This design was run with modified .lib files in place of the original ASAP7 PDK's. Gate delays, capacitances and power were changed (see the excerpt below), so these are not the results of the original ASAP7. The PDK's .lef, .gds and wire RC files are unchanged.

**config.mk**
```make
export PLATFORM = asap7
export DESIGN_NAME = aw_channel_flat
export DESIGN_NICKNAME = d
export VERILOG_FILES = /design/src/rtl/aw_pkg.sv /design/src/rtl/aw_channel_if.sv /design/src/rtl/rr_arb8.sv /design/src/rtl/aw_channel.sv /design/src/flat_wrapper.sv
export SDC_FILE = /design/constraint.sdc
export NUM_CORES = 1
export LEC_CHECK = 0
export BC_NLDM_LIB_FILES = /design/modified/asap7sc7p5t_AO_RVT_FF_nldm_211120.lib /design/modified/asap7sc7p5t_INVBUF_RVT_FF_nldm_220122.lib /design/modified/asap7sc7p5t_OA_RVT_FF_nldm_211120.lib /design/modified/asap7sc7p5t_SIMPLE_RVT_FF_nldm_211120.lib /design/modified/asap7sc7p5t_SEQ_RVT_FF_nldm_220123.lib
export BUFFER_PORTS_ARGS = -buffer_cell BUFx3_ASAP7_75t_R
export CAP_MARGIN = 10
export CORE_AREA = 1 1 30.8 31
export CORNER = BC
export CTS_CLUSTER_DIAMETER = 40
export DETAILED_ROUTE_END_ITERATION = 6
export DIE_AREA = 0 0 31.8 32
export GPL_TIMING_DRIVEN = 0
export HOLD_SLACK_MARGIN = 6.0
export PLACE_DENSITY = 0.56
export SLEW_MARGIN = 20
export SYNTH_ARGS = -nofsm -noshare
export SYNTH_HDL_FRONTEND = slang
export SYNTH_SLANG_ARGS = --single-unit
```
**constraint.sdc**
```tcl
# times in ps, capacitances in fF
create_clock -name clk -period 720 [get_ports clk]
set_input_delay 216 -clock clk [delete_from_list [all_inputs] [get_ports clk]]
set_output_delay 216 -clock clk [all_outputs]
set_load 2 [all_outputs]
```
**src/rtl/aw_pkg.sv**
```systemverilog
// Shared definitions for the AXI write-address stage: command entry field
// offsets, write-order descriptor layout, FSM encoding and burst sizing.
package aw_pkg;

  localparam int unsigned NUM_SRC   = 8;
  localparam int unsigned SRC_W     = 3;
  localparam int unsigned CMD_W     = 97;
  localparam int unsigned OUT_W     = 4;

  // Command entry fields; bits [96:85] are reserved.
  localparam int unsigned ADDR_W    = 64;
  localparam int unsigned ADDR_LSB  = 0;
  localparam int unsigned ADDR_MSB  = 63;
  localparam int unsigned LEN_W     = 8;
  localparam int unsigned LEN_LSB   = 64;
  localparam int unsigned SIZE_W    = 3;
  localparam int unsigned SIZE_LSB  = 72;
  localparam int unsigned BURST_W   = 2;
  localparam int unsigned BURST_LSB = 75;
  localparam int unsigned ID_W      = 8;
  localparam int unsigned ID_LSB    = 77;

  // Write-order descriptor: {src, id, bytecount, addr_lo}.
  localparam int unsigned WQ_W        = 33;
  localparam int unsigned BCNT_W      = 16;
  localparam int unsigned ALO_W       = 6;
  localparam int unsigned WQ_ALO_LSB  = 0;
  localparam int unsigned WQ_BCNT_LSB = 6;
  localparam int unsigned WQ_ID_LSB   = 22;
  localparam int unsigned WQ_SRC_LSB  = 30;

  typedef struct packed {
    logic [SRC_W-1:0]  src;
    logic [ID_W-1:0]   id;
    logic [BCNT_W-1:0] bcnt;
    logic [ALO_W-1:0]  alo;
  } wq_desc_t;

  typedef enum logic {
    IDLE  = 1'b0,
    ISSUE = 1'b1
  } state_e;

  // Burst length in bytes; 256 beats of 128 bytes still fits in 16 bits.
  function automatic logic [BCNT_W-1:0] burst_bytes(input logic [LEN_W-1:0]  len,
                                                    input logic [SIZE_W-1:0] size);
    return BCNT_W'((BCNT_W'(len) + BCNT_W'(1)) << size);
  endfunction

endpackage

```
**src/rtl/aw_channel_if.sv**
```systemverilog
// AXI write-address channel bundle.
//   master: drives awvalid and the AW payload, samples awready.
//   slave : samples awvalid and the AW payload, drives awready.
interface aw_channel_if;
  import aw_pkg::*;

  logic                 awvalid;
  logic                 awready;
  logic [ADDR_W-1:0]    awaddr;
  logic [LEN_W-1:0]     awlen;
  logic [SIZE_W-1:0]    awsize;
  logic [BURST_W-1:0]   awburst;
  logic [ID_W-1:0]      awid;

  modport master (output awvalid, awaddr, awlen, awsize, awburst, awid,
                  input  awready);
  modport slave  (input  awvalid, awaddr, awlen, awsize, awburst, awid,
                  output awready);
endinterface

```
**src/rtl/rr_arb8.sv**
```systemverilog
// Combinational 8-way round-robin arbiter.
//   req         : request per source
//   last_grant  : previous winner; the scan starts one past it
//   grant       : winning index (0 when nothing requests)
//   grant_valid : at least one request present
module rr_arb8 (
  input  logic [7:0] req,
  input  logic [2:0] last_grant,
  output logic [2:0] grant,
  output logic       grant_valid
);

  logic [2:0] idx;

  // Offsets 1..8 wrap mod 8, so last_grant itself is checked last.
  always_comb begin
    grant       = 3'd0;
    grant_valid = 1'b0;
    idx         = 3'd0;
    for (int unsigned k = 1; k <= 8; k++) begin
      idx = last_grant + 3'(k);
      if (!grant_valid && req[idx]) begin
        grant       = idx;
        grant_valid = 1'b1;
      end
    end
  end

endmodule

```
**src/rtl/aw_channel.sv**
```systemverilog
// AXI write-address stage: round-robin picks one of eight command FIFOs,
// presents the burst on AW, pops the FIFO and pushes a write-order
// descriptor on the handshake, and throttles on outstanding B responses.
//   clk, reset          : clock, synchronous active-high reset
//   cmd_empty/data/rd   : per-source command FIFO read side
//   aw                  : AXI AW channel (master side)
//   wq_full/push/data   : write-order queue towards the write-data channel
//   bvalid, bready      : B handshake observed for outstanding tracking
//   outstanding         : bursts issued without a B response
//   err_4k              : pulse, issued burst crosses a 4 KB boundary
//   err_b_underflow     : sticky, B handshake seen with nothing outstanding
module aw_channel
  import aw_pkg::*;
#(
  parameter int unsigned MAX_OUTSTANDING = 8
) (
  input  logic                     clk,
  input  logic                     reset,
  input  logic [NUM_SRC-1:0]       cmd_empty,
  input  logic [NUM_SRC*CMD_W-1:0] cmd_data,
  output logic [NUM_SRC-1:0]       cmd_rd,
  aw_channel_if.master             aw,
  input  logic                     wq_full,
  output logic                     wq_push,
  output logic [WQ_W-1:0]          wq_data,
  input  logic                     bvalid,
  input  logic                     bready,
  output logic [OUT_W-1:0]         outstanding,
  output logic                     err_4k,
  output logic                     err_b_underflow
);

  state_e               state_q, state_d;
  logic [SRC_W-1:0]     grant_q, grant_d;
  logic [SRC_W-1:0]     last_grant_q, last_grant_d;
  logic [ADDR_W-1:0]    addr_q, addr_d;
  logic [LEN_W-1:0]     len_q, len_d;
  logic [SIZE_W-1:0]    size_q, size_d;
  logic [BURST_W-1:0]   burst_q, burst_d;
  logic [ID_W-1:0]      id_q, id_d;
  logic [OUT_W-1:0]     outst_q, outst_d;
  logic                 b_uf_q, b_uf_d;

  logic [SRC_W-1:0]     arb_grant;
  logic                 arb_valid;
  logic [CMD_W-1:0]     entry;
  logic [BCNT_W-1:0]    bcnt;
  logic                 aw_hs;
  logic                 b_hs;
  logic                 can_issue;
  wq_desc_t             desc;
  logic                 unused_rsvd;

  rr_arb8 u_arb (
    .req         (~cmd_empty),
    .last_grant  (last_grant_q),
    .grant       (arb_grant),
    .grant_valid (arb_valid)
  );

  assign entry       = cmd_data[32'(arb_grant)*CMD_W +: CMD_W];
  assign unused_rsvd = ^entry[CMD_W-1:ID_LSB+ID_W];
  assign bcnt        = burst_bytes(len_q, size_q);
  // A handshake coinciding with reset is dropped: no pop, no descriptor.
  assign aw_hs       = (state_q == ISSUE) & aw.awready & ~reset;
  assign b_hs        = bvalid & bready;
  assign can_issue   = arb_valid & ~wq_full & (32'(outst_q) < MAX_OUTSTANDING);

  // Next-state, handshake side effects and outstanding accounting.
  always_comb begin
    state_d      = state_q;
    grant_d      = grant_q;
    last_grant_d = last_grant_q;
    addr_d       = addr_q;
    len_d        = len_q;
    size_d       = size_q;
    burst_d      = burst_q;
    id_d         = id_q;
    outst_d      = outst_q;
    b_uf_d       = b_uf_q;
    cmd_rd       = '0;
    wq_push      = 1'b0;
    err_4k       = 1'b0;

    case (state_q)
      IDLE: begin
        if (can_issue) begin
          grant_d = arb_grant;
          addr_d  = entry[ADDR_MSB:ADDR_LSB];
          len_d   = entry[LEN_LSB +: LEN_W];
          size_d  = entry[SIZE_LSB +: SIZE_W];
          burst_d = entry[BURST_LSB +: BURST_W];
          id_d    = entry[ID_LSB +: ID_W];
          state_d = ISSUE;
        end
      end
      ISSUE: begin
        if (aw_hs) begin
          cmd_rd[grant_q] = 1'b1;
          wq_push         = 1'b1;
          err_4k          = (17'(addr_q[11:0]) + 17'(bcnt) - 17'd1) > 17'h00FFF;
          last_grant_d    = grant_q;
          state_d         = IDLE;
        end
      end
      default: state_d = IDLE;
    endcase

    if (b_hs && (outst_q == '0)) begin
      b_uf_d = 1'b1;
    end
    if (aw_hs && !b_hs) begin
      outst_d = outst_q + OUT_W'(1);
    end else if (b_hs && !aw_hs && (outst_q != '0)) begin
      outst_d = outst_q - OUT_W'(1);
    end
  end

  // State and payload registers.
  always_ff @(posedge clk) begin
    if (reset) begin
      state_q      <= IDLE;
      grant_q      <= '0;
      last_grant_q <= SRC_W'(NUM_SRC - 1);
      addr_q       <= '0;
      len_q        <= '0;
      size_q       <= '0;
      burst_q      <= '0;
      id_q         <= '0;
      outst_q      <= '0;
      b_uf_q       <= 1'b0;
    end else begin
      state_q      <= state_d;
      grant_q      <= grant_d;
      last_grant_q <= last_grant_d;
      addr_q       <= addr_d;
      len_q        <= len_d;
      size_q       <= size_d;
      burst_q      <= burst_d;
      id_q         <= id_d;
      outst_q      <= outst_d;
      b_uf_q       <= b_uf_d;
    end
  end

  assign aw.awvalid      = (state_q == ISSUE);
  assign aw.awaddr       = addr_q;
  assign aw.awlen        = len_q;
  assign aw.awsize       = size_q;
  assign aw.awburst      = burst_q;
  assign aw.awid         = id_q;

  assign desc.src        = grant_q;
  assign desc.id         = id_q;
  assign desc.bcnt       = bcnt;
  assign desc.alo        = addr_q[ALO_W-1:0];
  assign wq_data         = desc;

  assign outstanding     = outst_q;
  assign err_b_underflow = b_uf_q;

endmodule

```
**src/flat_wrapper.sv**
```systemverilog
// flat-port wrapper written by rule: the top's interface ports become plain ports
module aw_channel_flat import aw_pkg::*;
#(
  parameter int unsigned MAX_OUTSTANDING = 8
)
  (clk, reset, cmd_empty, cmd_data, cmd_rd, wq_full, wq_push, wq_data, bvalid, bready, outstanding, err_4k, err_b_underflow, aw_awvalid, aw_awaddr, aw_awlen, aw_awsize, aw_awburst, aw_awid, aw_awready);
  aw_channel_if aw_i ();
  input  logic clk;
  input  logic reset;
  input  logic [NUM_SRC-1:0] cmd_empty;
  input  logic [NUM_SRC*CMD_W-1:0] cmd_data;
  output logic [NUM_SRC-1:0] cmd_rd;
  input  logic wq_full;
  output logic wq_push;
  output logic [WQ_W-1:0] wq_data;
  input  logic bvalid;
  input  logic bready;
  output logic [OUT_W-1:0] outstanding;
  output logic err_4k;
  output logic err_b_underflow;
  output wire logic [$bits(aw_i.awvalid)-1:0] aw_awvalid;
  output wire logic [$bits(aw_i.awaddr)-1:0] aw_awaddr;
  output wire logic [$bits(aw_i.awlen)-1:0] aw_awlen;
  output wire logic [$bits(aw_i.awsize)-1:0] aw_awsize;
  output wire logic [$bits(aw_i.awburst)-1:0] aw_awburst;
  output wire logic [$bits(aw_i.awid)-1:0] aw_awid;
  input wire logic [$bits(aw_i.awready)-1:0] aw_awready;
  assign aw_awvalid = aw_i.awvalid;
  assign aw_awaddr = aw_i.awaddr;
  assign aw_awlen = aw_i.awlen;
  assign aw_awsize = aw_i.awsize;
  assign aw_awburst = aw_i.awburst;
  assign aw_awid = aw_i.awid;
  assign aw_i.awready = aw_awready;
  aw_channel #(.MAX_OUTSTANDING(MAX_OUTSTANDING)) u_core (.clk(clk), .reset(reset), .cmd_empty(cmd_empty), .cmd_data(cmd_data), .cmd_rd(cmd_rd), .aw(aw_i), .wq_full(wq_full), .wq_push(wq_push), .wq_data(wq_data), .bvalid(bvalid), .bready(bready), .outstanding(outstanding), .err_4k(err_4k), .err_b_underflow(err_b_underflow));
endmodule
```
**asap7_excerpts/config.mk**
```make
# Excerpt of asap7/config.mk
# A value set with ?= is a default, which the design's own settings replace.
export DONT_USE_CELLS          = *x1p*_ASAP7* *xp*_ASAP7*
export DONT_USE_CELLS          += SDF* ICG*
export IO_PLACER_H             ?= M4
export IO_PLACER_V             ?= M5
export PLACE_DENSITY ?= 0.60
export MIN_ROUTING_LAYER       ?= M2
export MIN_CLK_ROUTING_LAYER   ?= M4
export MAX_ROUTING_LAYER       ?= M7
```
**asap7_excerpts/tech.lef**
```lef
# Excerpt of asap7/lef/asap7_tech_1x_201209.lef
LAYER M2
  TYPE ROUTING ;
  DIRECTION HORIZONTAL ;
  WIDTH 0.018 ;
  PITCH 0.045 0.036 ;
END M2
LAYER M3
  TYPE ROUTING ;
  DIRECTION VERTICAL ;
  PITCH 0.036 ;
  WIDTH 0.018 ;
END M3
LAYER M4
  TYPE ROUTING ;
  DIRECTION HORIZONTAL ;
  PITCH 0.048 ;
  WIDTH 0.024 ;
END M4
LAYER M5
  TYPE ROUTING ;
  DIRECTION VERTICAL ;
  PITCH 0.048 ;
  WIDTH 0.024 ;
END M5
LAYER M6
  TYPE ROUTING ;
  DIRECTION HORIZONTAL ;
  PITCH 0.064 ;
  WIDTH 0.032 ;
END M6
LAYER M7
  TYPE ROUTING ;
  DIRECTION VERTICAL ;
  PITCH 0.064 ;
  WIDTH 0.032 ;
  TYPE ROUTING ;
  DIRECTION VERTICAL ;
END M7
# Excerpt of asap7/lef/asap7sc7p5t_28_R_1x_220121a.lef
SITE asap7sc7p5t
  CLASS CORE ;
  SIZE 0.054 BY 0.270 ;
END asap7sc7p5t
```
**asap7_excerpts/setRC.tcl**
```tcl
# Excerpt of asap7/setRC.tcl
# Resistance in kohm and capacitance in fF, per um of wire. Final timing uses extracted values instead.
set_layer_rc -layer M2 -resistance 4.62311E-02 -capacitance 1.84542E-01
set_layer_rc -layer M3 -resistance 3.63251E-02 -capacitance 1.53955E-01
set_layer_rc -layer M4 -resistance 2.03083E-02 -capacitance 1.89434E-01
set_layer_rc -layer M5 -resistance 1.93005E-02 -capacitance 1.71593E-01
set_layer_rc -layer M6 -resistance 1.18619E-02 -capacitance 1.76146E-01
set_layer_rc -layer M7 -resistance 1.25311E-02 -capacitance 1.47030E-01
set_wire_rc -signal -resistance 3.23151E-02 -capacitance 1.73323E-01
set_wire_rc -clock -resistance 5.13971E-02 -capacitance 1.44549E-01
```
**asap7_excerpts/modified/cells.lib**
```liberty
/* modified .lib: these are not the original PDK's values */
/* Excerpt of the modified library that the flow read. Cells: for some kinds of gate, the type with
   the most total area after synthesis of run 1. Some cells of the worst setup path after layout of
   run 1 are included. Some of that path's arcs have their delay table, with only the index points
   near the path's slews and loads. Of an arc's conditions, only those that set its delay on the
   path are kept. Further tables are examples, with their first few index points only. Units and
   nominal conditions, the same in each file, are given once. Everything else is left out. */
/* /design/modified/asap7sc7p5t_AO_RVT_FF_nldm_211120.lib (modified) */
library (asap7sc7p5t_AO_RVT_FF_nldm_211120) {
  delay_model : table_lookup;
  capacitive_load_unit (1,ff);
  leakage_power_unit : "1pW";
  time_unit : "1ps";
  voltage_unit : "1V";
  nom_voltage : 0.77;
  lu_table_template (delay_template_7x7_x1) {
    variable_1 : input_net_transition;
    variable_2 : total_output_net_capacitance;
  }
  power_lut_template (power_template_7x7_x1) {
    variable_1 : input_transition_time;
    variable_2 : total_output_net_capacitance;
  }
  cell (AO21x1_ASAP7_75t_R) {
    area : 0.08748;
    leakage_power () {
      value : 91.8569;
    }
    pin (Y) {
      direction : output;
      function : "(A1 * A2) + (B)";
      timing () {
        related_pin : "B";
        timing_sense : positive_unate;
        timing_type : combinational;
        when : "(!A1 * A2)";
        cell_fall (delay_template_7x7_x1) {
          index_1 ("10, 20");
          index_2 ("2.88, 5.76, 11.52");
          values ( \
            "29.3486, 38.5637, 56.3939", \
            "32.1856, 41.4052, 59.2205" \
          );
        }
      }
      internal_power () {
        related_pin : "B";
        when : "(!A1 * !A2)";
        rise_power (power_template_7x7_x1) {
          index_1 ("5, 10, 20");
          index_2 ("0.72, 1.44, 2.88");
          values ( \
            "0.159441, 0.166941, 0.173446", \
            "0.151785, 0.157957, 0.16469", \
            "0.147302, 0.152897, 0.160008" \
          );
        }
      }
    }
    pin (A1) {
      direction : input;
      capacitance : 0.675809;
      rise_capacitance : 0.675809;
      fall_capacitance : 0.666641;
    }
    pin (A2) {
      direction : input;
      capacitance : 0.691249;
      rise_capacitance : 0.691249;
      fall_capacitance : 0.691061;
    }
    pin (B) {
      direction : input;
      capacitance : 0.691565;
      rise_capacitance : 0.683232;
      fall_capacitance : 0.691565;
    }
  }
}
/* /design/modified/asap7sc7p5t_INVBUF_RVT_FF_nldm_220122.lib (modified) */
library (asap7sc7p5t_INVBUF_RVT_FF_nldm_211120) {
  lu_table_template (delay_template_7x7_x1) {
    variable_1 : input_net_transition;
    variable_2 : total_output_net_capacitance;
  }
  cell (BUFx2_ASAP7_75t_R) {
    area : 0.0729;
    leakage_power () {
      value : 83.4995;
    }
    pin (Y) {
      direction : output;
      function : "A";
    }
    pin (A) {
      direction : input;
      capacitance : 0.732843;
      rise_capacitance : 0.732843;
      fall_capacitance : 0.732417;
    }
  }
  cell (BUFx3_ASAP7_75t_R) {
    area : 0.08748;
    pin (Y) {
      direction : output;
      function : "A";
      timing () {
        related_pin : "A";
        timing_sense : positive_unate;
        timing_type : combinational;
        cell_fall (delay_template_7x7_x1) {
          index_1 ("10, 20");
          index_2 ("1.44, 2.88, 5.76, 11.52");
          values ( \
            "17.926, 20.021, 23.5435, 29.783", \
            "21.9355, 24.0257, 27.5548, 33.8109" \
          );
        }
      }
    }
    pin (A) {
      direction : input;
      capacitance : 0.880762;
      rise_capacitance : 0.880575;
      fall_capacitance : 0.880762;
    }
  }
  cell (INVx1_ASAP7_75t_R) {
    area : 0.04374;
    leakage_power () {
      value : 20.222;
    }
    pin (Y) {
      direction : output;
      function : "!A";
      timing () {
        related_pin : "A";
        timing_sense : negative_unate;
        timing_type : combinational;
        cell_rise (delay_template_7x7_x1) {
          index_1 ("5, 10, 20");
          index_2 ("0.72, 1.44");
          values ( \
            "7.1558, 9.8767", \
            "9.19217, 12.1936", \
            "12.074, 16.0609" \
          );
        }
      }
    }
    pin (A) {
      direction : input;
      capacitance : 0.957202;
      rise_capacitance : 0.957149;
      fall_capacitance : 0.957202;
    }
  }
}
/* /design/modified/asap7sc7p5t_OA_RVT_FF_nldm_211120.lib (modified) */
library (asap7sc7p5t_OA_RVT_FF_nldm_211120) {
  lu_table_template (delay_template_7x7_x1) {
    variable_1 : input_net_transition;
    variable_2 : total_output_net_capacitance;
  }
  cell (OA211x2_ASAP7_75t_R) {
    area : 0.11664;
    leakage_power () {
      value : 105.475;
    }
    pin (Y) {
      direction : output;
      function : "(A1 * B * C) + (A2 * B * C)";
    }
    pin (A1) {
      direction : input;
      capacitance : 0.752221;
      rise_capacitance : 0.745928;
      fall_capacitance : 0.752221;
    }
    pin (A2) {
      direction : input;
      capacitance : 0.792882;
      rise_capacitance : 0.792393;
      fall_capacitance : 0.792882;
    }
    pin (B) {
      direction : input;
      capacitance : 0.607454;
      rise_capacitance : 0.607454;
      fall_capacitance : 0.598104;
    }
    pin (C) {
      direction : input;
      capacitance : 0.621693;
      rise_capacitance : 0.621693;
      fall_capacitance : 0.610407;
    }
  }
  cell (OA31x2_ASAP7_75t_R) {
    area : 0.2187;
    pin (Y) {
      direction : output;
      function : "(A1 * B1) + (A2 * B1) + (A3 * B1)";
      timing () {
        related_pin : "A3";
        timing_sense : positive_unate;
        timing_type : combinational;
        cell_rise (delay_template_7x7_x1) {
          index_1 ("10, 20, 40, 80");
          index_2 ("1.44, 2.88");
          values ( \
            "22.1925, 25.2477", \
            "25.3783, 28.4166", \
            "30.3152, 33.4071", \
            "37.0797, 40.2898" \
          );
        }
      }
    }
    pin (A1) {
      direction : input;
      capacitance : 1.35783;
      rise_capacitance : 1.33264;
      fall_capacitance : 1.35783;
    }
    pin (A2) {
      direction : input;
      capacitance : 1.36382;
      rise_capacitance : 1.3417;
      fall_capacitance : 1.36382;
    }
    pin (A3) {
      direction : input;
      capacitance : 1.61058;
      rise_capacitance : 1.61058;
      fall_capacitance : 1.60837;
    }
    pin (B1) {
      direction : input;
      capacitance : 0.773068;
      rise_capacitance : 0.773068;
      fall_capacitance : 0.76261;
    }
  }
}
/* /design/modified/asap7sc7p5t_SIMPLE_RVT_FF_nldm_211120.lib (modified) */
library (asap7sc7p5t_SIMPLE_RVT_FF_nldm_250407) {
  lu_table_template (delay_template_7x7) {
    variable_1 : input_net_transition;
    variable_2 : total_output_net_capacitance;
  }
  power_lut_template (power_template_7x7) {
    variable_1 : input_transition_time;
    variable_2 : total_output_net_capacitance;
  }
  cell (AND2x4_ASAP7_75t_R) {
    area : 0.1458;
    pin (Y) {
      direction : output;
      function : "(A * B)";
      timing () {
        related_pin : "B";
        timing_sense : positive_unate;
        timing_type : combinational;
        cell_fall (delay_template_7x7) {
          index_1 ("10, 20, 40, 80");
          index_2 ("2.88, 5.76");
          values ( \
            "25.2993, 29.0242", \
            "30.5513, 34.2757", \
            "38.3821, 42.3098", \
            "49.4348, 53.6669" \
          );
        }
      }
    }
    pin (A) {
      direction : input;
      capacitance : 1.2524;
      rise_capacitance : 1.2524;
      fall_capacitance : 1.2273;
    }
    pin (B) {
      direction : input;
      capacitance : 1.2069;
      rise_capacitance : 1.20476;
      fall_capacitance : 1.2069;
    }
  }
  cell (AND3x1_ASAP7_75t_R) {
    area : 0.08748;
    cell_leakage_power : 50.2962;
    leakage_power () {
      value : 50.2962;
    }
    pin (Y) {
      direction : output;
      function : "(A * B * C)";
      internal_power () {
        related_pin : "C";
        rise_power (power_template_7x7) {
          index_1 ("5, 10, 20");
          index_2 ("0.72, 1.44, 2.88");
          values ( \
            "0.669931, 0.688124, 0.710078", \
            "0.650177, 0.668174, 0.690196", \
            "0.631849, 0.643622, 0.66324" \
          );
        }
      }
    }
    pin (A) {
      direction : input;
      capacitance : 0.725187;
      rise_capacitance : 0.724188;
      fall_capacitance : 0.725187;
    }
    pin (B) {
      direction : input;
      capacitance : 0.679816;
      rise_capacitance : 0.679816;
      fall_capacitance : 0.667416;
    }
    pin (C) {
      direction : input;
      capacitance : 0.716413;
      rise_capacitance : 0.716413;
      fall_capacitance : 0.703161;
    }
  }
  cell (FAx1_ASAP7_75t_R) {
    area : 0.20412;
    cell_leakage_power : 173.062;
    leakage_power () {
      value : 173.062;
    }
    pin (CON) {
      direction : output;
      function : "(!A * !B) + (!A * !CI) + (!B * !CI)";
      timing () {
        related_pin : "A";
        timing_sense : negative_unate;
        timing_type : combinational;
        cell_rise (delay_template_7x7) {
          index_1 ("5, 10, 20");
          index_2 ("0.72, 1.44, 2.88");
          values ( \
            "16.153, 20.4999, 29.0981", \
            "17.7105, 22.072, 30.6957", \
            "20.5595, 24.9207, 33.5662" \
          );
        }
      }
    }
    pin (SN) {
      direction : output;
      function : "(A * B * !CI) + (A * !B * CI) + (!A * B * CI) + (!A * !B * !CI)";
    }
    pin (A) {
      direction : input;
      capacitance : 2.69713;
      rise_capacitance : 2.69713;
      fall_capacitance : 2.69465;
    }
    pin (B) {
      direction : input;
      capacitance : 2.95941;
      rise_capacitance : 2.9551;
      fall_capacitance : 2.95941;
    }
    pin (CI) {
      direction : input;
      capacitance : 2.1797;
      rise_capacitance : 2.17673;
      fall_capacitance : 2.1797;
    }
  }
  cell (NAND2x1_ASAP7_75t_R) {
    area : 0.08748;
    cell_leakage_power : 47.4648;
    leakage_power () {
      value : 47.4648;
    }
    pin (Y) {
      direction : output;
      function : "(!A) + (!B)";
      timing () {
        related_pin : "A";
        timing_sense : negative_unate;
        timing_type : combinational;
        cell_rise (delay_template_7x7) {
          index_1 ("5, 10, 20");
          index_2 ("0.72, 1.44");
          values ( \
            "10.7794, 13.5625", \
            "13.0576, 15.8574", \
            "17.0891, 20.4204" \
          );
        }
      }
    }
    pin (A) {
      direction : input;
      capacitance : 1.43504;
      rise_capacitance : 1.43504;
      fall_capacitance : 1.39026;
    }
    pin (B) {
      direction : input;
      capacitance : 1.43713;
      rise_capacitance : 1.43499;
      fall_capacitance : 1.43713;
    }
  }
  cell (NOR2x1_ASAP7_75t_R) {
    area : 0.08748;
    cell_leakage_power : 42.2031;
    leakage_power () {
      value : 42.2031;
    }
    pin (Y) {
      direction : output;
      function : "(!A * !B)";
      timing () {
        related_pin : "A";
        timing_sense : negative_unate;
        timing_type : combinational;
        cell_rise (delay_template_7x7) {
          index_1 ("5, 10");
          index_2 ("0.72, 1.44, 2.88");
          values ( \
            "6.45256, 8.24906, 11.7628", \
            "7.61158, 9.46542, 12.9967" \
          );
        }
      }
    }
    pin (A) {
      direction : input;
      capacitance : 1.28554;
      rise_capacitance : 1.24225;
      fall_capacitance : 1.28554;
    }
    pin (B) {
      direction : input;
      capacitance : 1.30294;
      rise_capacitance : 1.30294;
      fall_capacitance : 1.30063;
    }
  }
  cell (OR3x1_ASAP7_75t_R) {
    area : 0.08748;
    cell_leakage_power : 45.8682;
    leakage_power () {
      value : 45.8682;
    }
    pin (Y) {
      direction : output;
      function : "(A) + (B) + (C)";
      timing () {
        related_pin : "A";
        timing_sense : positive_unate;
        timing_type : combinational;
        cell_rise (delay_template_7x7) {
          index_1 ("5, 10");
          index_2 ("0.72, 1.44, 2.88");
          values ( \
            "9.68596, 11.7041, 15.4868", \
            "11.0504, 13.0711, 16.8611" \
          );
        }
      }
    }
    pin (A) {
      direction : input;
      capacitance : 0.666769;
      rise_capacitance : 0.666769;
      fall_capacitance : 0.665516;
    }
    pin (B) {
      direction : input;
      capacitance : 0.625451;
      rise_capacitance : 0.613489;
      fall_capacitance : 0.625451;
    }
    pin (C) {
      direction : input;
      capacitance : 0.659193;
      rise_capacitance : 0.645826;
      fall_capacitance : 0.659193;
    }
  }
  cell (XNOR2x2_ASAP7_75t_R) {
    area : 0.16038;
    cell_leakage_power : 145.103;
    leakage_power () {
      value : 145.103;
    }
    pin (Y) {
      direction : output;
      function : "(A * B) + (!A * !B)";
      timing () {
        related_pin : "A";
        timing_sense : non_unate;
        timing_type : combinational;
        cell_rise (delay_template_7x7) {
          index_1 ("10, 20");
          index_2 ("1.44, 2.88");
          values ( \
            "20.1394, 22.2304", \
            "21.9999, 24.0882" \
          );
        }
      }
    }
    pin (A) {
      direction : input;
      capacitance : 1.40691;
      rise_capacitance : 1.39858;
      fall_capacitance : 1.40691;
    }
    pin (B) {
      direction : input;
      capacitance : 1.31864;
      rise_capacitance : 1.31864;
      fall_capacitance : 1.19368;
    }
  }
}
/* /design/modified/asap7sc7p5t_SEQ_RVT_FF_nldm_220123.lib (modified) */
library (asap7sc7p5t_SEQ_RVT_FF_nldm_220123) {
  lu_table_template (delay_template_7x7) {
    variable_1 : input_net_transition;
    variable_2 : total_output_net_capacitance;
  }
  power_lut_template (passive_power_template_7x1) {
    variable_1 : input_transition_time;
  }
  cell (DFFHQNx1_ASAP7_75t_R) {
    area : 0.2916;
    leakage_power () {
      value : 153.712;
    }
    pin (QN) {
      direction : output;
      function : "IQN";
    }
    pin (CLK) {
      direction : input;
      capacitance : 0.652512;
      rise_capacitance : 0.646811;
      fall_capacitance : 0.652512;
      internal_power () {
        when : "(!D * !QN)";
        fall_power (passive_power_template_7x1) {
          index_1 ("5, 10, 20");
          values ( \
            "0.875926, 0.868855, 0.862562" \
          );
        }
      }
    }
    pin (D) {
      direction : input;
      capacitance : 0.776687;
      rise_capacitance : 0.776687;
      fall_capacitance : 0.77407;
    }
    ff (IQN,IQNN) {
      clocked_on : "CLK";
      next_state : "!D";
    }
  }
  cell (DFFHQNx2_ASAP7_75t_R) {
    area : 0.30618;
    pin (QN) {
      direction : output;
      function : "IQN";
      timing () {
        related_pin : "CLK";
        timing_sense : non_unate;
        timing_type : rising_edge;
        cell_fall (delay_template_7x7) {
          index_1 ("10, 20, 40");
          index_2 ("1.44, 2.88");
          values ( \
            "36.8939, 40.5282", \
            "39.3273, 42.961", \
            "42.8474, 46.4782" \
          );
        }
      }
    }
    pin (CLK) {
      direction : input;
      capacitance : 0.652449;
      rise_capacitance : 0.646769;
      fall_capacitance : 0.652449;
    }
    pin (D) {
      direction : input;
      capacitance : 0.776941;
      rise_capacitance : 0.776941;
      fall_capacitance : 0.77429;
    }
    ff (IQN,IQNN) {
      clocked_on : "CLK";
      next_state : "!D";
    }
  }
}
```
Results with the modified .lib:
# ---- Cells and area after synthesis of run 1, for the excerpt's cell types
# lib_cell count total_area_um2
set synth_cells_by_type {}
lappend synth_cells_by_type {AO21x1 453 39.628}
lappend synth_cells_by_type {DFFHQNx1 97 28.285}
lappend synth_cells_by_type {AND3x1 278 24.319}
lappend synth_cells_by_type {OA211x2 115 13.414}
lappend synth_cells_by_type {BUFx2 169 12.320}
lappend synth_cells_by_type {INVx1 132 5.774}
lappend synth_cells_by_type {XNOR2x2 24 3.849}
lappend synth_cells_by_type {OR3x1 41 3.587}
lappend synth_cells_by_type {NAND2x1 38 3.324}
lappend synth_cells_by_type {BUFx3 24 2.100}
lappend synth_cells_by_type {NOR2x1 20 1.750}
lappend synth_cells_by_type {OA31x2 3 0.656}
lappend synth_cells_by_type {FAx1 2 0.408}
lappend synth_cells_by_type {AND2x4 2 0.292}
lappend synth_cells_by_type {{other types (30)} 342 44.644}
lappend synth_cells_by_type {{all cells} 1740 184.350}

# ---- Worst setup path after layout of run 1, arc by arc
# With extracted wires. A load is pins plus wire; the timer also models wire resistance, so a delay can differ from the table's value at that load.
dict set report layout_launch {
  path_kind {register to output}
  launch_clock_arrival_ps 64.0
}
# lib_cell arc edge_in_out input_wire_delay_ps in_slew_ps output_load_fF arc_delay_ps
set layout_path_arcs {}
lappend layout_path_arcs {DFFHQNx2 {CLK to QN} {rise to fall} 0.0 23.8 2.60 42.8}
lappend layout_path_arcs {BUFx3 {A to Y} {fall to fall} 0.2 17.9 10.25 29.0}
lappend layout_path_arcs {AND2x4 {B to Y} {fall to fall} 4.5 32.5 2.26 34.6}
lappend layout_path_arcs {AO21x1 {B to Y} {fall to fall} 0.2 11.8 3.72 32.2}
lappend layout_path_arcs {AO211x2 {A2 to Y} {fall to fall} 0.6 30.8 1.00 27.3}
lappend layout_path_arcs {OA211x2 {A1 to Y} {fall to fall} 0.1 9.2 7.28 36.1}
lappend layout_path_arcs {XNOR2x2 {B to Y} {fall to rise} 1.9 30.9 1.35 24.1}
lappend layout_path_arcs {AO32x1 {A1 to Y} {rise to rise} 0.0 8.5 1.55 27.0}
lappend layout_path_arcs {AND4x1 {B to Y} {rise to rise} 0.1 20.7 1.92 46.6}
lappend layout_path_arcs {OA31x2 {A3 to Y} {rise to rise} 0.3 30.1 1.28 27.5}
lappend layout_path_arcs {OA211x2 {A1 to Y} {rise to rise} 0.2 10.4 3.40 27.6}
lappend layout_path_arcs {XNOR2x2 {A to Y} {rise to rise} 0.3 18.4 0.84 20.8}
lappend layout_path_arcs {AND4x1 {A to Y} {rise to rise} 0.1 6.6 1.24 36.0}
lappend layout_path_arcs {AOI21x1 {A2 to Y} {rise to fall} 0.1 22.6 1.05 12.4}
lappend layout_path_arcs {BUFx3 {A to Y} {fall to fall} 0.1 19.8 2.25 23.0}
dict set report layout_capture {
  arrival_time_ps 519.8
  required_time_ps 504.0
  path_slack_ps -15.8
}

Results with the modified .lib:
==> flow_results.xml, run 1 <==
<?xml version="1.0" encoding="UTF-8"?>
<metrics>
  <group name="clock_network">
    <metric name="cts-root-buf" unit="">BUFx8_ASAP7_75t_R</metric>
    <metric name="clk-insertion-delay-late" unit="ps">64</metric>
    <metric name="tritoncts_clock_tree" unit="">done</metric>
    <metric name="cts_hold_repair.buffers" unit="">0</metric>
    <metric name="htreeDepth" unit="">3</metric>
    <metric name="cts_max_path_buffers" unit="">2</metric>
    <metric name="cts-buffers-inserted" unit="">9</metric>
    <metric name="clk_transition_reported_paths" unit="ps">24</metric>
    <metric name="cts_num_sinks" unit="">97</metric>
  </group>
  <group name="floorplan">
    <metric name="design.die.area" unit="sq mm">0.001018</metric>
    <metric name="chipWidth" unit="um">31.80</metric>
    <metric name="die_height" unit="um">32</metric>
    <metric name="io-pin-count" unit="">924</metric>
    <metric name="placeableCoreArea" unit="sq um">883.7</metric>
    <metric name="row_count" unit="">110</metric>
    <metric name="start_util" unit="%">20.86</metric>
  </group>
  <group name="detailed_routing">
    <metric name="antenna_left" unit="">0</metric>
    <metric name="post_drt_wl_per_cell" unit="um">4.052</metric>
    <metric name="drt-vias-per-instance" unit="">7.975</metric>
    <metric name="detailroute.via_count" unit="">22944</metric>
    <metric name="drtPass1Iterations" unit="">4</metric>
    <metric name="post-route-drc-count" unit="">0</metric>
    <metric name="wl_m4" unit="um">1821</metric>
    <metric name="detail_route.wirelength.m2" unit="um">4021</metric>
    <metric name="drt_iter0_markers" unit="">431</metric>
    <metric name="detail_route.wirelength" unit="um">11660</metric>
    <metric name="m3RoutedLength" unit="um">5062</metric>
  </group>
  <group name="min_path">
    <metric name="whs_path_depth" unit="">2</metric>
    <metric name="holdCritPathClass" unit="">register to register</metric>
  </group>
  <group name="sta">
    <metric name="slew_at_the_pin_closest_to_its_max_slew_limit" unit="ps">147.1</metric>
    <metric name="min_period_over_period" unit="%">102.2</metric>
    <metric name="timing.final.setup_violations" unit="">1</metric>
    <metric name="grt_setup_unrepaired" unit="">yes</metric>
    <metric name="finalWorstSetupSlack" unit="ps">-15.83</metric>
    <metric name="final.min_clock_period" unit="ps">735.8</metric>
    <metric name="fin_hold_ws" unit="ps">58.72</metric>
    <metric name="final.setup_skew" unit="ps">4.699</metric>
    <metric name="slew_violations" unit="">0</metric>
    <metric name="timing.slew.headroom" unit="%">54.02</metric>
    <metric name="final_hold_viol_count" unit="">0</metric>
    <metric name="peak_freq" unit="GHz">1.359</metric>
  </group>
  <group name="power_and_ir_drop">
    <metric name="leakage" unit="nW">178.4</metric>
    <metric name="ir_drop" unit="mV">2.305</metric>
    <metric name="cellPowerDensity" unit="mW/mm^2">10740</metric>
  </group>
  <group name="grt">
    <metric name="number_of_global_route_vias_before_repair" unit="">20825</metric>
    <metric name="globalRouteTotalUtil" unit="%">13.14</metric>
    <metric name="grt_pass1_wl" unit="um">15250</metric>
    <metric name="pin_count_of_the_biggest_net_entering_global_routing" unit="">17</metric>
    <metric name="grt_remaining_overflow" unit="">0</metric>
  </group>
  <group name="placement">
    <metric name="dpl_cell_area" unit="sq um">264.7</metric>
    <metric name="place_worst_setup_slack" unit="ps">-28.45</metric>
    <metric name="place_congestion" unit="">0.6489</metric>
    <metric name="port_buffers" unit="">827</metric>
    <metric name="detailed_place_hpwl" unit="um">9819</metric>
  </group>
  <group name="logic_synthesis">
    <metric name="flop_and_latch_count_out_of_synthesis" unit="">97</metric>
    <metric name="synth_simple_gate_area_share" unit="%">22.97</metric>
    <metric name="post_synth_num_cell_types" unit="">44</metric>
    <metric name="mappedNetlistNets" unit="">2532</metric>
    <metric name="synth_compound_gate_area_share" unit="%">47.46</metric>
    <metric name="synthCells" unit="">1740</metric>
    <metric name="yosys.area_share.adder" unit="%">0.2214</metric>
    <metric name="synth_comb_area_leader" unit="">compound AO/OA/AOI/OAI gates</metric>
    <metric name="syn-cell-area" unit="sq um">184.4</metric>
    <metric name="yosys.area_share.xor_xnor" unit="%">2.436</metric>
    <metric name="yosys_warnings" unit="">1</metric>
    <metric name="synth_seq_area_share" unit="%">15.34</metric>
    <metric name="postSynthAreaPerCell" unit="sq um">0.1059</metric>
  </group>
  <group name="critical_path">
    <metric name="timing.critical_path.required" unit="ps">504</metric>
    <metric name="rr_worst_depth" unit="">15</metric>
    <metric name="worst_setup_path_start_kind" unit="">register</metric>
    <metric name="worstPathCellList" unit="">BUFx3 -&gt; AND2x4 -&gt; AO21x1 -&gt; AO211x2 -&gt; OA211x2 -&gt; XNOR2x2 -&gt; AO32x1 -&gt; AND4x1 -&gt; OA31x2 -&gt; OA211x2 -&gt; XNOR2x2 -&gt; AND4x1 -&gt; AOI21x1 -&gt; BUFx3</metric>
    <metric name="critical_path_buf_inv_count" unit="">2</metric>
    <metric name="cpMaxStageDelayCell" unit="">AND4x1_ASAP7_75t_R</metric>
    <metric name="timing.critical_path.depth" unit="">14</metric>
    <metric name="timing.critical_path.arrival" unit="ps">520</metric>
    <metric name="critPathCaptureType" unit="">output pin</metric>
    <metric name="path_class" unit="">register to output pin</metric>
    <metric name="timing.critical_path.slowest_cell_delay" unit="ps">47</metric>
    <metric name="critical_path.max_fanout" unit="">9</metric>
    <metric name="critPathTopFamily" unit="">compound AO/OA/AOI/OAI gates</metric>
  </group>
  <group name="final_layout">
    <metric name="final_design_area_no_fill" unit="sq um">269.5</metric>
    <metric name="fraction_of_final_layout_cells_with_drive_strength_greater_than_1" unit="%">57.09</metric>
    <metric name="net_count_reported_at_finish" unit="">3388</metric>
    <metric name="most-common-layout-cells" unit="">BUFx3_ASAP7_75t_R (874), AO21x1_ASAP7_75t_R (451), AND3x1_ASAP7_75t_R (277)</metric>
    <metric name="n_fill_cell" unit="">4627</metric>
    <metric name="areaGrowthSynthToFinish" unit="%">46.16</metric>
    <metric name="antenna_cells" unit="">0</metric>
    <metric name="final_core_utilization" unit="%">30.49</metric>
    <metric name="final_common_cell" unit="">BUFx3_ASAP7_75t_R</metric>
  </group>
  <group name="outcome">
    <metric name="failed_checks" unit="">setup timing</metric>
    <metric name="run_status" unit="">complete, but fails checks</metric>
  </group>
  <group name="flow_run">
    <metric name="timing.max_cap.violations" unit="">0</metric>
  </group>
</metrics>
## cell usage after synthesis, drive strengths merged
cell type	instances	share of area, %
AO21	453	21
AND3	280	13
BUF	201	8.4
INV	132	3.1
OA211	115	7.3
OA21	107	5.9
DFFHQN	97	15
AO222	85	8.1
OR3	41	1.9
NAND2	40	2.0
AND2	30	1.5
XNOR2	24	2.1
NOR2	20	0.95
OR2	19	0.90
OR4	16	0.89
AND4	8	0.44
AO211	8	1.0
AO32	8	0.51
AOI21	7	0.44
OAI21	7	0.44
AOI211	6	0.57
NAND3	5	0.43
AO31	4	0.51
NOR3	4	0.35
OR5	4	0.25
XOR2	4	0.35
AO22	3	0.23
OA31	3	0.36
FA	2	0.22
AO221	1	0.079
AO33	1	0.079
AOI221	1	0.11
AOI22	1	0.079
OA221	1	0.13
OA22	1	0.079
OAI22	1	0.079
## repair_timing
| action | in CTS | in global routing |
|---|---|---|
| cloned | 2 | 0 |
| pin swaps | 19 | 8 |
| endpoints found under the setup margin | 1 | 1 |
| gates resized for setup | 24 | 6 |
| setup buffers | 19 | 2 |
## flip-flops by register name (all words and copies together) (netlist names)
signal and flops:
u_core.aw.awaddr 64, u_core.aw.awburst 2, u_core.aw.awid 8, u_core.aw.awlen 8
u_core.aw.awsize 3, u_core.aw.awvalid 1, u_core.err_b_underflow 1, u_core.grant_q 3
u_core.last_grant_q 3, u_core.outstanding 4
## power breakdown
part / total (mW) / switching [mW] / internal [mW]
Clock: 0.177 / 0.104 / 0.0731
Sequential: 0.401 / 0.0399 / 0.361
Combinational: 2.32 / 1.05 / 1.27
## kinds of logic after synthesis
kind of cell	Yosys count
flops	97
buf+inv	333
simple gates	467
fa+ha+maj	2
compound gates	813
xor+xnor	28
## cell type report
| class | instances | area (sq um) | area share [%] |
|---|---|---|---|
| clock buffer | 10 | 1.648 | 0.6114 |
| multi-input combinational | 1310 | 135.3 | 50.20 |
| clock inverter | 6 | 0.4811 | 0.1786 |
| sequential | 97 | 28.37 | 10.53 |
| buffer | 196 | 15.40 | 5.714 |
| inverter | 132 | 5.803 | 2.154 |
| tap | 276 | 8.048 | 2.987 |
| timing repair buffer | 850 | 74.45 | 27.63 |
## worst paths after layout
kind | slack, ps | startpoint | endpoint
worst max-delay path | -16 | u_core.aw.awlen[4]$_SDFFE_PP0P_ | err_4k
worst min-delay path | 59 | u_core.aw.awvalid$_SDFF_PP0_ | u_core.aw.awvalid$_SDFF_PP0_
worst max register to register | 114 | u_core.last_grant_q[0]$_SDFFE_PP1P_ | u_core.aw.awid[5]$_SDFFE_PP0P_
worst min register to register | 59 | u_core.aw.awvalid$_SDFF_PP0_ | u_core.aw.awvalid$_SDFF_PP0_
## layer usage
metal,global-route usage [%],up-vias,part of all wire [%]
M1,-,8222,-
M2,26.86,12105,34
M3,24.72,2126,43
M4,7.948,487,16
M5,5.218,2,6.4
M6,0,2,0
M7,0,-,0
## worst register-to-register path: cells and delay by family, from the launching register on
family / cells / stage delay [ps]
AOI/OAI and AO/OA: 6 / 186
DFF: 1 / 42
and+or+nand+nor: 5 / 215
buffers and inverters: 3 / 121
xor gates and xnor gates: 1 / 32
## through the flow
step / std cells / TNS [ps] / power (mW)
floorplan: 1740 / 0 / 2.135
global placement: 2843 / -969.0 / 2.678
detailed placement: 2843 / -861.5 / 2.679
CTS: 2875 / -20.81 / 2.886
global route: 2877 / -30.02 / 2.970
finish: 2877 / -15.83 / 2.895
Power figures use the tool's default switching activity.
==> inputs of run 2 (changes only) <==
--- a/config.mk
+++ b/config.mk
@@ -5,17 +5,17 @@
 export SDC_FILE = /design/constraint.sdc
 export NUM_CORES = 1
 export LEC_CHECK = 0
+export ABC_AREA = 1
 export BC_NLDM_LIB_FILES = /design/modified/asap7sc7p5t_AO_RVT_FF_nldm_211120.lib /design/modified/asap7sc7p5t_INVBUF_RVT_FF_nldm_220122.lib /design/modified/asap7sc7p5t_OA_RVT_FF_nldm_211120.lib /design/modified/asap7sc7p5t_SIMPLE_RVT_FF_nldm_211120.lib /design/modified/asap7sc7p5t_SEQ_RVT_FF_nldm_220123.lib
 export BUFFER_PORTS_ARGS = -buffer_cell BUFx3_ASAP7_75t_R
 export CAP_MARGIN = 10
-export CORE_AREA = 1 1 30.8 31
+export CORE_AREA = 1 1 31 31.2
 export CORNER = BC
 export CTS_CLUSTER_DIAMETER = 40
 export DETAILED_ROUTE_END_ITERATION = 6
-export DIE_AREA = 0 0 31.8 32
+export DIE_AREA = 0 0 32 32.2
 export GPL_TIMING_DRIVEN = 0
 export HOLD_SLACK_MARGIN = 6.0
-export PLACE_DENSITY = 0.56
 export SLEW_MARGIN = 20
 export SYNTH_ARGS = -nofsm -noshare
 export SYNTH_HDL_FRONTEND = slang
==> constraint.sdc (replaced) <==
# times in ps, capacitances in fF
create_clock -name clk -period 720 [get_ports clk]
set_input_delay 144 -clock clk [delete_from_list [all_inputs] [get_ports clk]]
set_output_delay 144 -clock clk [all_outputs]
set_load 2 [all_outputs]
Results with the modified .lib:
==> flow_results.xml, run 2 <==
<?xml version="1.0" encoding="UTF-8"?>
<metrics>
  <group name="outcome">
    <metric name="run_status" unit="">complete, no violations</metric>
  </group>
  <group name="detailed_routing">
    <metric name="post_drt_wl_per_cell" unit="um">3.067</metric>
    <metric name="wl_m4" unit="um">1565</metric>
    <metric name="drtPass1Iterations" unit="">4</metric>
    <metric name="antenna_left" unit="">0</metric>
    <metric name="post-route-drc-count" unit="">0</metric>
    <metric name="detail_route.wirelength.m2" unit="um">4217</metric>
    <metric name="drt-vias-per-instance" unit="">6.679</metric>
    <metric name="m3RoutedLength" unit="um">5174</metric>
    <metric name="drt_iter0_markers" unit="">161</metric>
    <metric name="detail_route.wirelength" unit="um">11810</metric>
    <metric name="detailroute.via_count" unit="">25726</metric>
  </group>
  <group name="floorplan">
    <metric name="die_height" unit="um">32.20</metric>
    <metric name="design.die.area" unit="sq mm">0.001030</metric>
    <metric name="placeableCoreArea" unit="sq um">898.2</metric>
    <metric name="io-pin-count" unit="">924</metric>
    <metric name="row_count" unit="">111</metric>
    <metric name="start_util" unit="%">33.47</metric>
    <metric name="chipWidth" unit="um">32</metric>
  </group>
  <group name="clock_network">
    <metric name="cts_num_sinks" unit="">97</metric>
    <metric name="cts_max_path_buffers" unit="">2</metric>
    <metric name="cts_hold_repair.buffers" unit="">0</metric>
    <metric name="post_cts_resized" unit="">0</metric>
    <metric name="tritoncts_clock_tree" unit="">done</metric>
    <metric name="cts.repair_timing.setup_buffer_count" unit="">0</metric>
    <metric name="cts-root-buf" unit="">BUFx8_ASAP7_75t_R</metric>
    <metric name="htreeDepth" unit="">3</metric>
    <metric name="clk_transition_reported_paths" unit="ps">23</metric>
    <metric name="cts-buffers-inserted" unit="">9</metric>
    <metric name="clk-insertion-delay-late" unit="ps">66</metric>
  </group>
  <group name="min_path">
    <metric name="worstHoldStart" unit="">u_core.outstanding[0]$_SDFFE_PP0P_</metric>
    <metric name="holdCritPathClass" unit="">register to register</metric>
  </group>
  <group name="logic_synthesis">
    <metric name="postSynth.topFlopCell" unit="">DFFHQNx1_ASAP7_75t_R</metric>
    <metric name="yosysTopAreaCellShare" unit="%">40.01</metric>
    <metric name="synth_top_cells_by_count" unit="">NOR3x1_ASAP7_75t_R (750), NOR2x1_ASAP7_75t_R (742), INVx1_ASAP7_75t_R (479)</metric>
    <metric name="synth.largest_area_cell" unit="">NOR3x1_ASAP7_75t_R</metric>
    <metric name="postSynthAreaPerCell" unit="sq um">0.1101</metric>
    <metric name="yosys_warnings" unit="">1</metric>
    <metric name="synth_seq_area_share" unit="%">9.407</metric>
    <metric name="synthCells" unit="">2731</metric>
    <metric name="syn-cell-area" unit="sq um">300.7</metric>
    <metric name="mappedNetlistNets" unit="">3523</metric>
    <metric name="flop_and_latch_count_out_of_synthesis" unit="">97</metric>
    <metric name="synthMostInstantiatedCell" unit="">NOR3x1_ASAP7_75t_R</metric>
    <metric name="post_synth_num_cell_types" unit="">28</metric>
    <metric name="ys_async_sr_fraction" unit="%">0</metric>
    <metric name="synth.area.top_cells" unit="">NOR3x1_ASAP7_75t_R (40%), NOR2x1_ASAP7_75t_R (22%), DFFHQNx1_ASAP7_75t_R (9.4%)</metric>
  </group>
  <group name="sta">
    <metric name="finalWorstSetupSlack" unit="ps">35.25</metric>
    <metric name="timing.slew.headroom" unit="%">58.97</metric>
    <metric name="slew_violations" unit="">0</metric>
    <metric name="final_hold_viol_count" unit="">0</metric>
    <metric name="slew_at_the_pin_closest_to_its_max_slew_limit" unit="ps">131.3</metric>
    <metric name="final.min_clock_period" unit="ps">684.8</metric>
    <metric name="setup_total_negative_slack" unit="ps">0</metric>
    <metric name="timing.final.setup_violations" unit="">0</metric>
    <metric name="fin_hold_ws" unit="ps">47.27</metric>
    <metric name="final.setup_skew" unit="ps">5.240</metric>
    <metric name="peak_freq" unit="GHz">1.460</metric>
    <metric name="min_period_over_period" unit="%">95.10</metric>
    <metric name="grt_setup_unrepaired" unit="">no</metric>
  </group>
  <group name="placement">
    <metric name="place_congestion" unit="">0.6320</metric>
    <metric name="port_buffers" unit="">827</metric>
    <metric name="place_worst_setup_slack" unit="ps">54.33</metric>
    <metric name="detailed_place_hpwl" unit="um">10210</metric>
  </group>
  <group name="critical_path">
    <metric name="worst_setup_path_start_kind" unit="">register</metric>
    <metric name="worst_r2r_startpoint" unit="">u_core.last_grant_q[0]$_SDFFE_PP1P_</metric>
    <metric name="critPathCaptureType" unit="">output pin</metric>
    <metric name="ff2ff_setup_slack" unit="ps">146</metric>
    <metric name="crit_path_end" unit="">err_4k</metric>
    <metric name="rr_worst_depth" unit="">18</metric>
    <metric name="timing.critical_path.required" unit="ps">576</metric>
    <metric name="cp-startpoint" unit="">u_core.aw.awsize[0]$_SDFFE_PP0P_</metric>
    <metric name="rr_endpoint" unit="">u_core.aw.awsize[2]$_SDFFE_PP0P_</metric>
    <metric name="path_class" unit="">register to output pin</metric>
    <metric name="critical_path.max_fanout" unit="">10</metric>
    <metric name="timing.critical_path.arrival" unit="ps">541</metric>
  </group>
  <group name="final_layout">
    <metric name="most-common-layout-cells" unit="">BUFx3_ASAP7_75t_R (886), NOR3x1_ASAP7_75t_R (750), NOR2x1_ASAP7_75t_R (742)</metric>
    <metric name="fraction_of_final_layout_cells_with_drive_strength_greater_than_1" unit="%">34.33</metric>
    <metric name="max_reg_flops" unit="">64</metric>
    <metric name="final_common_cell" unit="">BUFx3_ASAP7_75t_R</metric>
    <metric name="areaGrowthSynthToFinish" unit="%">27.81</metric>
    <metric name="net_count_reported_at_finish" unit="">4361</metric>
    <metric name="antenna_cells" unit="">0</metric>
  </group>
  <group name="flow_run">
    <metric name="timing.max_cap.violations" unit="">0</metric>
  </group>
  <group name="grt">
    <metric name="grt_remaining_overflow" unit="">0</metric>
    <metric name="pin_count_of_the_biggest_net_entering_global_routing" unit="">20</metric>
    <metric name="grt_pass1_wl" unit="um">16260</metric>
    <metric name="number_of_global_route_vias_before_repair" unit="">24652</metric>
    <metric name="globalRouteTotalUtil" unit="%">13.46</metric>
  </group>
  <group name="power_and_ir_drop">
    <metric name="cellPowerDensity" unit="mW/mm^2">10670</metric>
    <metric name="leakage" unit="nW">205.7</metric>
    <metric name="ir_drop" unit="mV">3.374</metric>
  </group>
</metrics>
[run 2: cell count changes after synthesis, moves of 91 or more]
cell                 before  now
AND3x1_ASAP7_75t_R      278   14
NOR3x1_ASAP7_75t_R        4  750
OA21x2_ASAP7_75t_R      107   16
NOR2x1_ASAP7_75t_R       20  742
OA211x2_ASAP7_75t_R     115    2
AOI21x1_ASAP7_75t_R       7   98
INVx1_ASAP7_75t_R       132  479
OAI21x1_ASAP7_75t_R       7  110
AO21x1_ASAP7_75t_R      453   18
[run 2: per-layer routing]
layer  vias up  GRT usage [%]  part of all wire (%)
M1       10198              -                     -
M5           6          5.664                   7.2
M6           2              0                     0
M4         503          7.399                    13
M2       13415          27.77                    36
M7           -              0                     0
M3        1602          25.42                    44
[run 2: kinds of logic (layout without fill, tap and decap cells)]
logic type,after synthesis,count (layout),synth area share [%]
xor+xnor,32,32,1.707
compound gates,244,244,9.213
flops,97,97,9.407
simple gates,1653,1653,66.33
buf+inv,702,1545,13.16
fa+ha+maj,3,3,0.1794
[run 2: critical path: stages, from the launching register on]
cell                  delay, ps
DFFHQNx1_ASAP7_75t_R         33
BUFx2_ASAP7_75t_R            28
INVx1_ASAP7_75t_R            63
BUFx2_ASAP7_75t_R            58
NOR3x1_ASAP7_75t_R           28
NOR3x1_ASAP7_75t_R           21
NOR3x1_ASAP7_75t_R           21
NOR2x1_ASAP7_75t_R           25
XOR2x2_ASAP7_75t_R           31
XOR2x2_ASAP7_75t_R           19
NOR2x1_ASAP7_75t_R           15
INVx1_ASAP7_75t_R            18
OR3x1_ASAP7_75t_R            24
NOR2x1_ASAP7_75t_R            9
NOR2x1_ASAP7_75t_R            9
XOR2x2_ASAP7_75t_R           23
NOR2x1_ASAP7_75t_R            8
AOI21x1_ASAP7_75t_R          13
BUFx3_ASAP7_75t_R            25
[run 2: worst min-delay path by stage]
| stage | slack, ps | endpoint | depth (start not counted) |
|---|---|---|---|
| detailed placement | 46 | u_core.outstanding[0]$_SDFFE_PP0P_ | 1 |
| floorplan | 45 | u_core.outstanding[0]$_SDFFE_PP0P_ | 1 |
| finish | 47 | u_core.outstanding[0]$_SDFFE_PP0P_ | 1 |
| global route | 48 | u_core.outstanding[0]$_SDFFE_PP0P_ | 1 |
| global placement | 46 | u_core.outstanding[0]$_SDFFE_PP0P_ | 1 |
| CTS | 47 | u_core.outstanding[0]$_SDFFE_PP0P_ | 1 |
[run 2: through the flow]
| stage | area (sq um) | instances | total power, mW | util (%) |
|---|---|---|---|---|
| final | 384.3 | 3852 | 4.101 | 42.78 |
| after global routing | 384.3 | 3852 | 4.233 | 42.78 |
| after CTS | 384.3 | 3852 | 4.117 | 42.78 |
| after detailed placement | 381.1 | 3836 | 3.914 | 42.43 |
| after global placement | 381.1 | 3836 | 3.908 | 42.43 |
| after floorplan | 300.7 | 2731 | 3.314 | - |
[run 2: final cells by class]
| class | count | area, sq um |
|---|---|---|
| plain buffers | 220 | 18.44 |
| clock buffers | 10 | 1.895 |
| clock inverters | 6 | 1.268 |
| fillers | 5031 | 513.9 |
| inverters | 482 | 21.13 |
| multi-input cells | 1932 | 232.8 |
| flip-flops and latches | 97 | 28.29 |
| well taps | 278 | 8.106 |
| repair buffers | 827 | 72.35 |
[run 2: where the power goes]
part / switching, mW / internal (mW) / total, mW / leakage (nW)
clock: 0.115 / 0.0899 / 0.205 / 1.97
sequential: 0.0531 / 0.355 / 0.409 / 16.0
combinational: 1.94 / 1.54 / 3.49 / 188
total: 2.11 / 1.99 / 4.10 / 206
==> inputs of run 3 (changes only) <==
--- a/config.mk
+++ b/config.mk
@@ -5,15 +5,14 @@
 export SDC_FILE = /design/constraint.sdc
 export NUM_CORES = 1
 export LEC_CHECK = 0
-export ABC_AREA = 1
 export BC_NLDM_LIB_FILES = /design/modified/asap7sc7p5t_AO_RVT_FF_nldm_211120.lib /design/modified/asap7sc7p5t_INVBUF_RVT_FF_nldm_220122.lib /design/modified/asap7sc7p5t_OA_RVT_FF_nldm_211120.lib /design/modified/asap7sc7p5t_SIMPLE_RVT_FF_nldm_211120.lib /design/modified/asap7sc7p5t_SEQ_RVT_FF_nldm_220123.lib
 export BUFFER_PORTS_ARGS = -buffer_cell BUFx3_ASAP7_75t_R
 export CAP_MARGIN = 10
-export CORE_AREA = 1 1 31 31.2
+export CORE_AREA = 1 1 30.8 31
 export CORNER = BC
 export CTS_CLUSTER_DIAMETER = 40
 export DETAILED_ROUTE_END_ITERATION = 6
-export DIE_AREA = 0 0 32 32.2
+export DIE_AREA = 0 0 31.8 32
 export GPL_TIMING_DRIVEN = 0
 export HOLD_SLACK_MARGIN = 6.0
 export SLEW_MARGIN = 20
Results with the modified .lib:
==> flow_results.xml, run 3 (same netlist as run 1, synthesis figures left out) <==
<?xml version="1.0" encoding="UTF-8"?>
<metrics>
  <group name="critical_path">
    <metric name="critPathCaptureType" unit="">output pin</metric>
    <metric name="timing.critical_path.slowest_cell_delay" unit="ps">51</metric>
    <metric name="worst_setup_path_start_kind" unit="">register</metric>
    <metric name="ff2ff_setup_slack" unit="ps">113</metric>
    <metric name="cp_common_cell" unit="">OA211x2_ASAP7_75t_R</metric>
    <metric name="rr_worst_depth" unit="">15</metric>
    <metric name="worst_r2r_startpoint" unit="">u_core.last_grant_q[0]$_SDFFE_PP1P_</metric>
    <metric name="worstPathCellList" unit="">OR4x1 -&gt; BUFx4f -&gt; OR4x1 -&gt; AO21x1 -&gt; OA211x2 -&gt; OA211x2 -&gt; BUFx2 -&gt; AO21x1 -&gt; AO31x2 -&gt; AO32x1 -&gt; OA211x2 -&gt; XNOR2x2 -&gt; AND4x1 -&gt; AOI21x1 -&gt; BUFx3</metric>
    <metric name="cp-startpoint" unit="">u_core.aw.awlen[3]$_SDFFE_PP0P_</metric>
    <metric name="crit_path_end" unit="">err_4k</metric>
    <metric name="cpMaxStageDelayCell" unit="">DFFHQNx2_ASAP7_75t_R</metric>
    <metric name="path_class" unit="">register to output pin</metric>
    <metric name="rr_endpoint" unit="">u_core.aw.awid[5]$_SDFFE_PP0P_</metric>
    <metric name="timing.critical_path.required" unit="ps">576</metric>
    <metric name="timing.critical_path.arrival" unit="ps">558</metric>
    <metric name="critical_path.max_fanout" unit="">10</metric>
  </group>
  <group name="clock_network">
    <metric name="cts_max_path_buffers" unit="">2</metric>
    <metric name="htreeDepth" unit="">3</metric>
    <metric name="clk_transition_reported_paths" unit="ps">23</metric>
    <metric name="clk-insertion-delay-late" unit="ps">65</metric>
    <metric name="cts-buffers-inserted" unit="">9</metric>
    <metric name="cts_num_sinks" unit="">97</metric>
    <metric name="tritoncts_clock_tree" unit="">done</metric>
    <metric name="cts-root-buf" unit="">BUFx8_ASAP7_75t_R</metric>
  </group>
  <group name="power_and_ir_drop">
    <metric name="combinationalPowerShare" unit="%">79.3</metric>
    <metric name="power.total" unit="mW">2.880</metric>
    <metric name="ir_drop" unit="mV">2.198</metric>
    <metric name="seqPwrFrac" unit="%">14.0</metric>
    <metric name="leakage" unit="nW">175.8</metric>
    <metric name="cellPowerDensity" unit="mW/mm^2">10760</metric>
    <metric name="p_switching" unit="mW">1.190</metric>
    <metric name="share_clk_of_total_power" unit="%">6.6</metric>
    <metric name="power.switching_fraction" unit="%">41.30</metric>
    <metric name="int_pwr" unit="mW">1.690</metric>
  </group>
  <group name="sta">
    <metric name="final.setup_skew" unit="ps">5.649</metric>
    <metric name="final.min_clock_period" unit="ps">701.6</metric>
    <metric name="slew_at_the_pin_closest_to_its_max_slew_limit" unit="ps">175.9</metric>
    <metric name="timing.final.setup_violations" unit="">0</metric>
    <metric name="final_hold_viol_count" unit="">0</metric>
    <metric name="peak_freq" unit="GHz">1.425</metric>
    <metric name="fin_hold_ws" unit="ps">59.28</metric>
    <metric name="finalWorstSetupSlack" unit="ps">18.36</metric>
    <metric name="timing.slew.headroom" unit="%">45.03</metric>
    <metric name="min_period_over_period" unit="%">97.45</metric>
    <metric name="grt_setup_unrepaired" unit="">no</metric>
    <metric name="setup_total_negative_slack" unit="ps">0</metric>
    <metric name="slew_violations" unit="">0</metric>
  </group>
  <group name="floorplan">
    <metric name="row_count" unit="">110</metric>
    <metric name="die_height" unit="um">32</metric>
    <metric name="start_util" unit="%">20.86</metric>
    <metric name="io-pin-count" unit="">924</metric>
    <metric name="chipWidth" unit="um">31.80</metric>
    <metric name="design.die.area" unit="sq mm">0.001018</metric>
    <metric name="placeableCoreArea" unit="sq um">883.7</metric>
  </group>
  <group name="grt">
    <metric name="grt_remaining_overflow" unit="">0</metric>
    <metric name="number_of_global_route_vias_before_repair" unit="">20660</metric>
    <metric name="pin_count_of_the_biggest_net_entering_global_routing" unit="">17</metric>
    <metric name="globalRouteTotalUtil" unit="%">13.29</metric>
    <metric name="grt_pass1_wl" unit="um">15360</metric>
  </group>
  <group name="min_path">
    <metric name="holdCritPathClass" unit="">register to register</metric>
    <metric name="worstHoldStart" unit="">u_core.err_b_underflow$_SDFFE_PP0P_</metric>
  </group>
  <group name="final_layout">
    <metric name="final_design_area_no_fill" unit="sq um">267.7</metric>
    <metric name="n_fill_cell" unit="">4507</metric>
    <metric name="final_common_cell" unit="">BUFx3_ASAP7_75t_R</metric>
    <metric name="max_reg_flops" unit="">64</metric>
    <metric name="fraction_of_final_layout_cells_with_drive_strength_greater_than_1" unit="%">56.51</metric>
    <metric name="most-common-layout-cells" unit="">BUFx3_ASAP7_75t_R (860), AO21x1_ASAP7_75t_R (453), AND3x1_ASAP7_75t_R (277)</metric>
    <metric name="layoutNonFillerInstCount" unit="">2863</metric>
    <metric name="final_core_utilization" unit="%">30.29</metric>
    <metric name="antenna_cells" unit="">0</metric>
    <metric name="net_count_reported_at_finish" unit="">3374</metric>
    <metric name="areaGrowthSynthToFinish" unit="%">45.20</metric>
    <metric name="total_area_of_multi_input_combinational_cells" unit="sq um">134.7</metric>
    <metric name="seq_area" unit="sq um">28.36</metric>
  </group>
  <group name="placement">
    <metric name="detailed_place_hpwl" unit="um">9856</metric>
    <metric name="dpl_cell_area" unit="sq um">264.7</metric>
    <metric name="place_worst_setup_slack" unit="ps">41.13</metric>
    <metric name="placed_cells" unit="">2843</metric>
    <metric name="place_congestion" unit="">0.6343</metric>
    <metric name="port_buffers" unit="">827</metric>
  </group>
  <group name="detailed_routing">
    <metric name="antenna_left" unit="">0</metric>
    <metric name="post_drt_wl_per_cell" unit="um">4.117</metric>
    <metric name="detailroute.via_count" unit="">22801</metric>
    <metric name="drtPass1Iterations" unit="">4</metric>
    <metric name="detail_route.wirelength" unit="um">11790</metric>
    <metric name="drt-vias-per-instance" unit="">7.964</metric>
    <metric name="post-route-drc-count" unit="">0</metric>
    <metric name="drt_iter0_markers" unit="">553</metric>
  </group>
  <group name="outcome">
    <metric name="run_status" unit="">complete, no violations</metric>
  </group>
  <group name="flow_run">
    <metric name="timing.max_cap.violations" unit="">0</metric>
  </group>
</metrics>
==> run 3: changes by cell type in the layout (fill, tap and decap cells not counted), sizes merged, moves of 34 or more <==
| cell | before | now |
|---|---|---|
| AO222 | 0 | 85 |
| OR3 | 7 | 41 |
| OAI21 | 110 | 7 |
| INV | 485 | 137 |
| AOI21 | 98 | 7 |
| AND3 | 14 | 280 |
| OA21 | 16 | 107 |
| NOR2 | 743 | 20 |
| OA211 | 2 | 115 |
| AO21 | 18 | 453 |
| NOR3 | 750 | 4 |
| OR2 | 93 | 19 |
==> run 3: worst min-delay path by stage <==
stage,end,slack (ps),cells after the start
final,u_core.err_b_underflow$_SDFFE_PP0P_,59,2
after global routing,u_core.aw.awvalid$_SDFF_PP0_,60,2
after CTS,u_core.aw.awvalid$_SDFF_PP0_,58,2
after detailed placement,u_core.aw.awvalid$_SDFF_PP0_,58,2
after global placement,u_core.aw.awvalid$_SDFF_PP0_,57,2
after floorplan,u_core.aw.awvalid$_SDFF_PP0_,55,2
==> run 3: critical path: cells and delay by family (launching register included) <==
| family | cells | cell delay, ps |
|---|---|---|
| and+or+nand+nor | 3 | 105 |
| DFF | 1 | 51 |
| xor gates and xnor gates | 1 | 21 |
| AOI/OAI and AO/OA | 8 | 224 |
| buffers and inverters | 3 | 85 |
==> run 3: final cells by class <==
cell class / instances / share of cell area [%]
repair buffers: 835 / 27.29
flip-flops and latches: 97 / 10.59
clock buffers: 11 / 0.7353
inverters: 132 / 2.157
multi-input cells: 1310 / 50.34
clock inverters: 5 / 0.1525
plain buffers: 197 / 5.725
well taps: 276 / 3.007
==> run 3: power groups by stage <==
| stage | Clock [mW] | Combinational, mW | Sequential, mW |
|---|---|---|---|
| after detailed placement | 0 | 2.28 | 0.408 |
| after floorplan | 0 | 1.73 | 0.402 |
| after CTS | 0.192 | 2.27 | 0.402 |
| after global placement | 0 | 2.27 | 0.408 |
| after global routing | 0.199 | 2.35 | 0.407 |
| final | 0.191 | 2.29 | 0.404 |
==> run 3: what timing repair did <==
| item | in CTS | in global routing |
|---|---|---|
| setup buffers | 0 | 8 |
| gates resized for setup | 3 | 6 |
| hold buffers | 0 | 0 |
| setup endpoints to repair | 1 | 1 |
==> run 3: per-layer routing <==
metal  routed length, um  global-route usage [%]
M2                  4023                   27.51
M3                  5105                   24.94
M4                  1854                   7.588
M5                   798                   5.447
M6                     4                 0.04911
M7                     0                       0
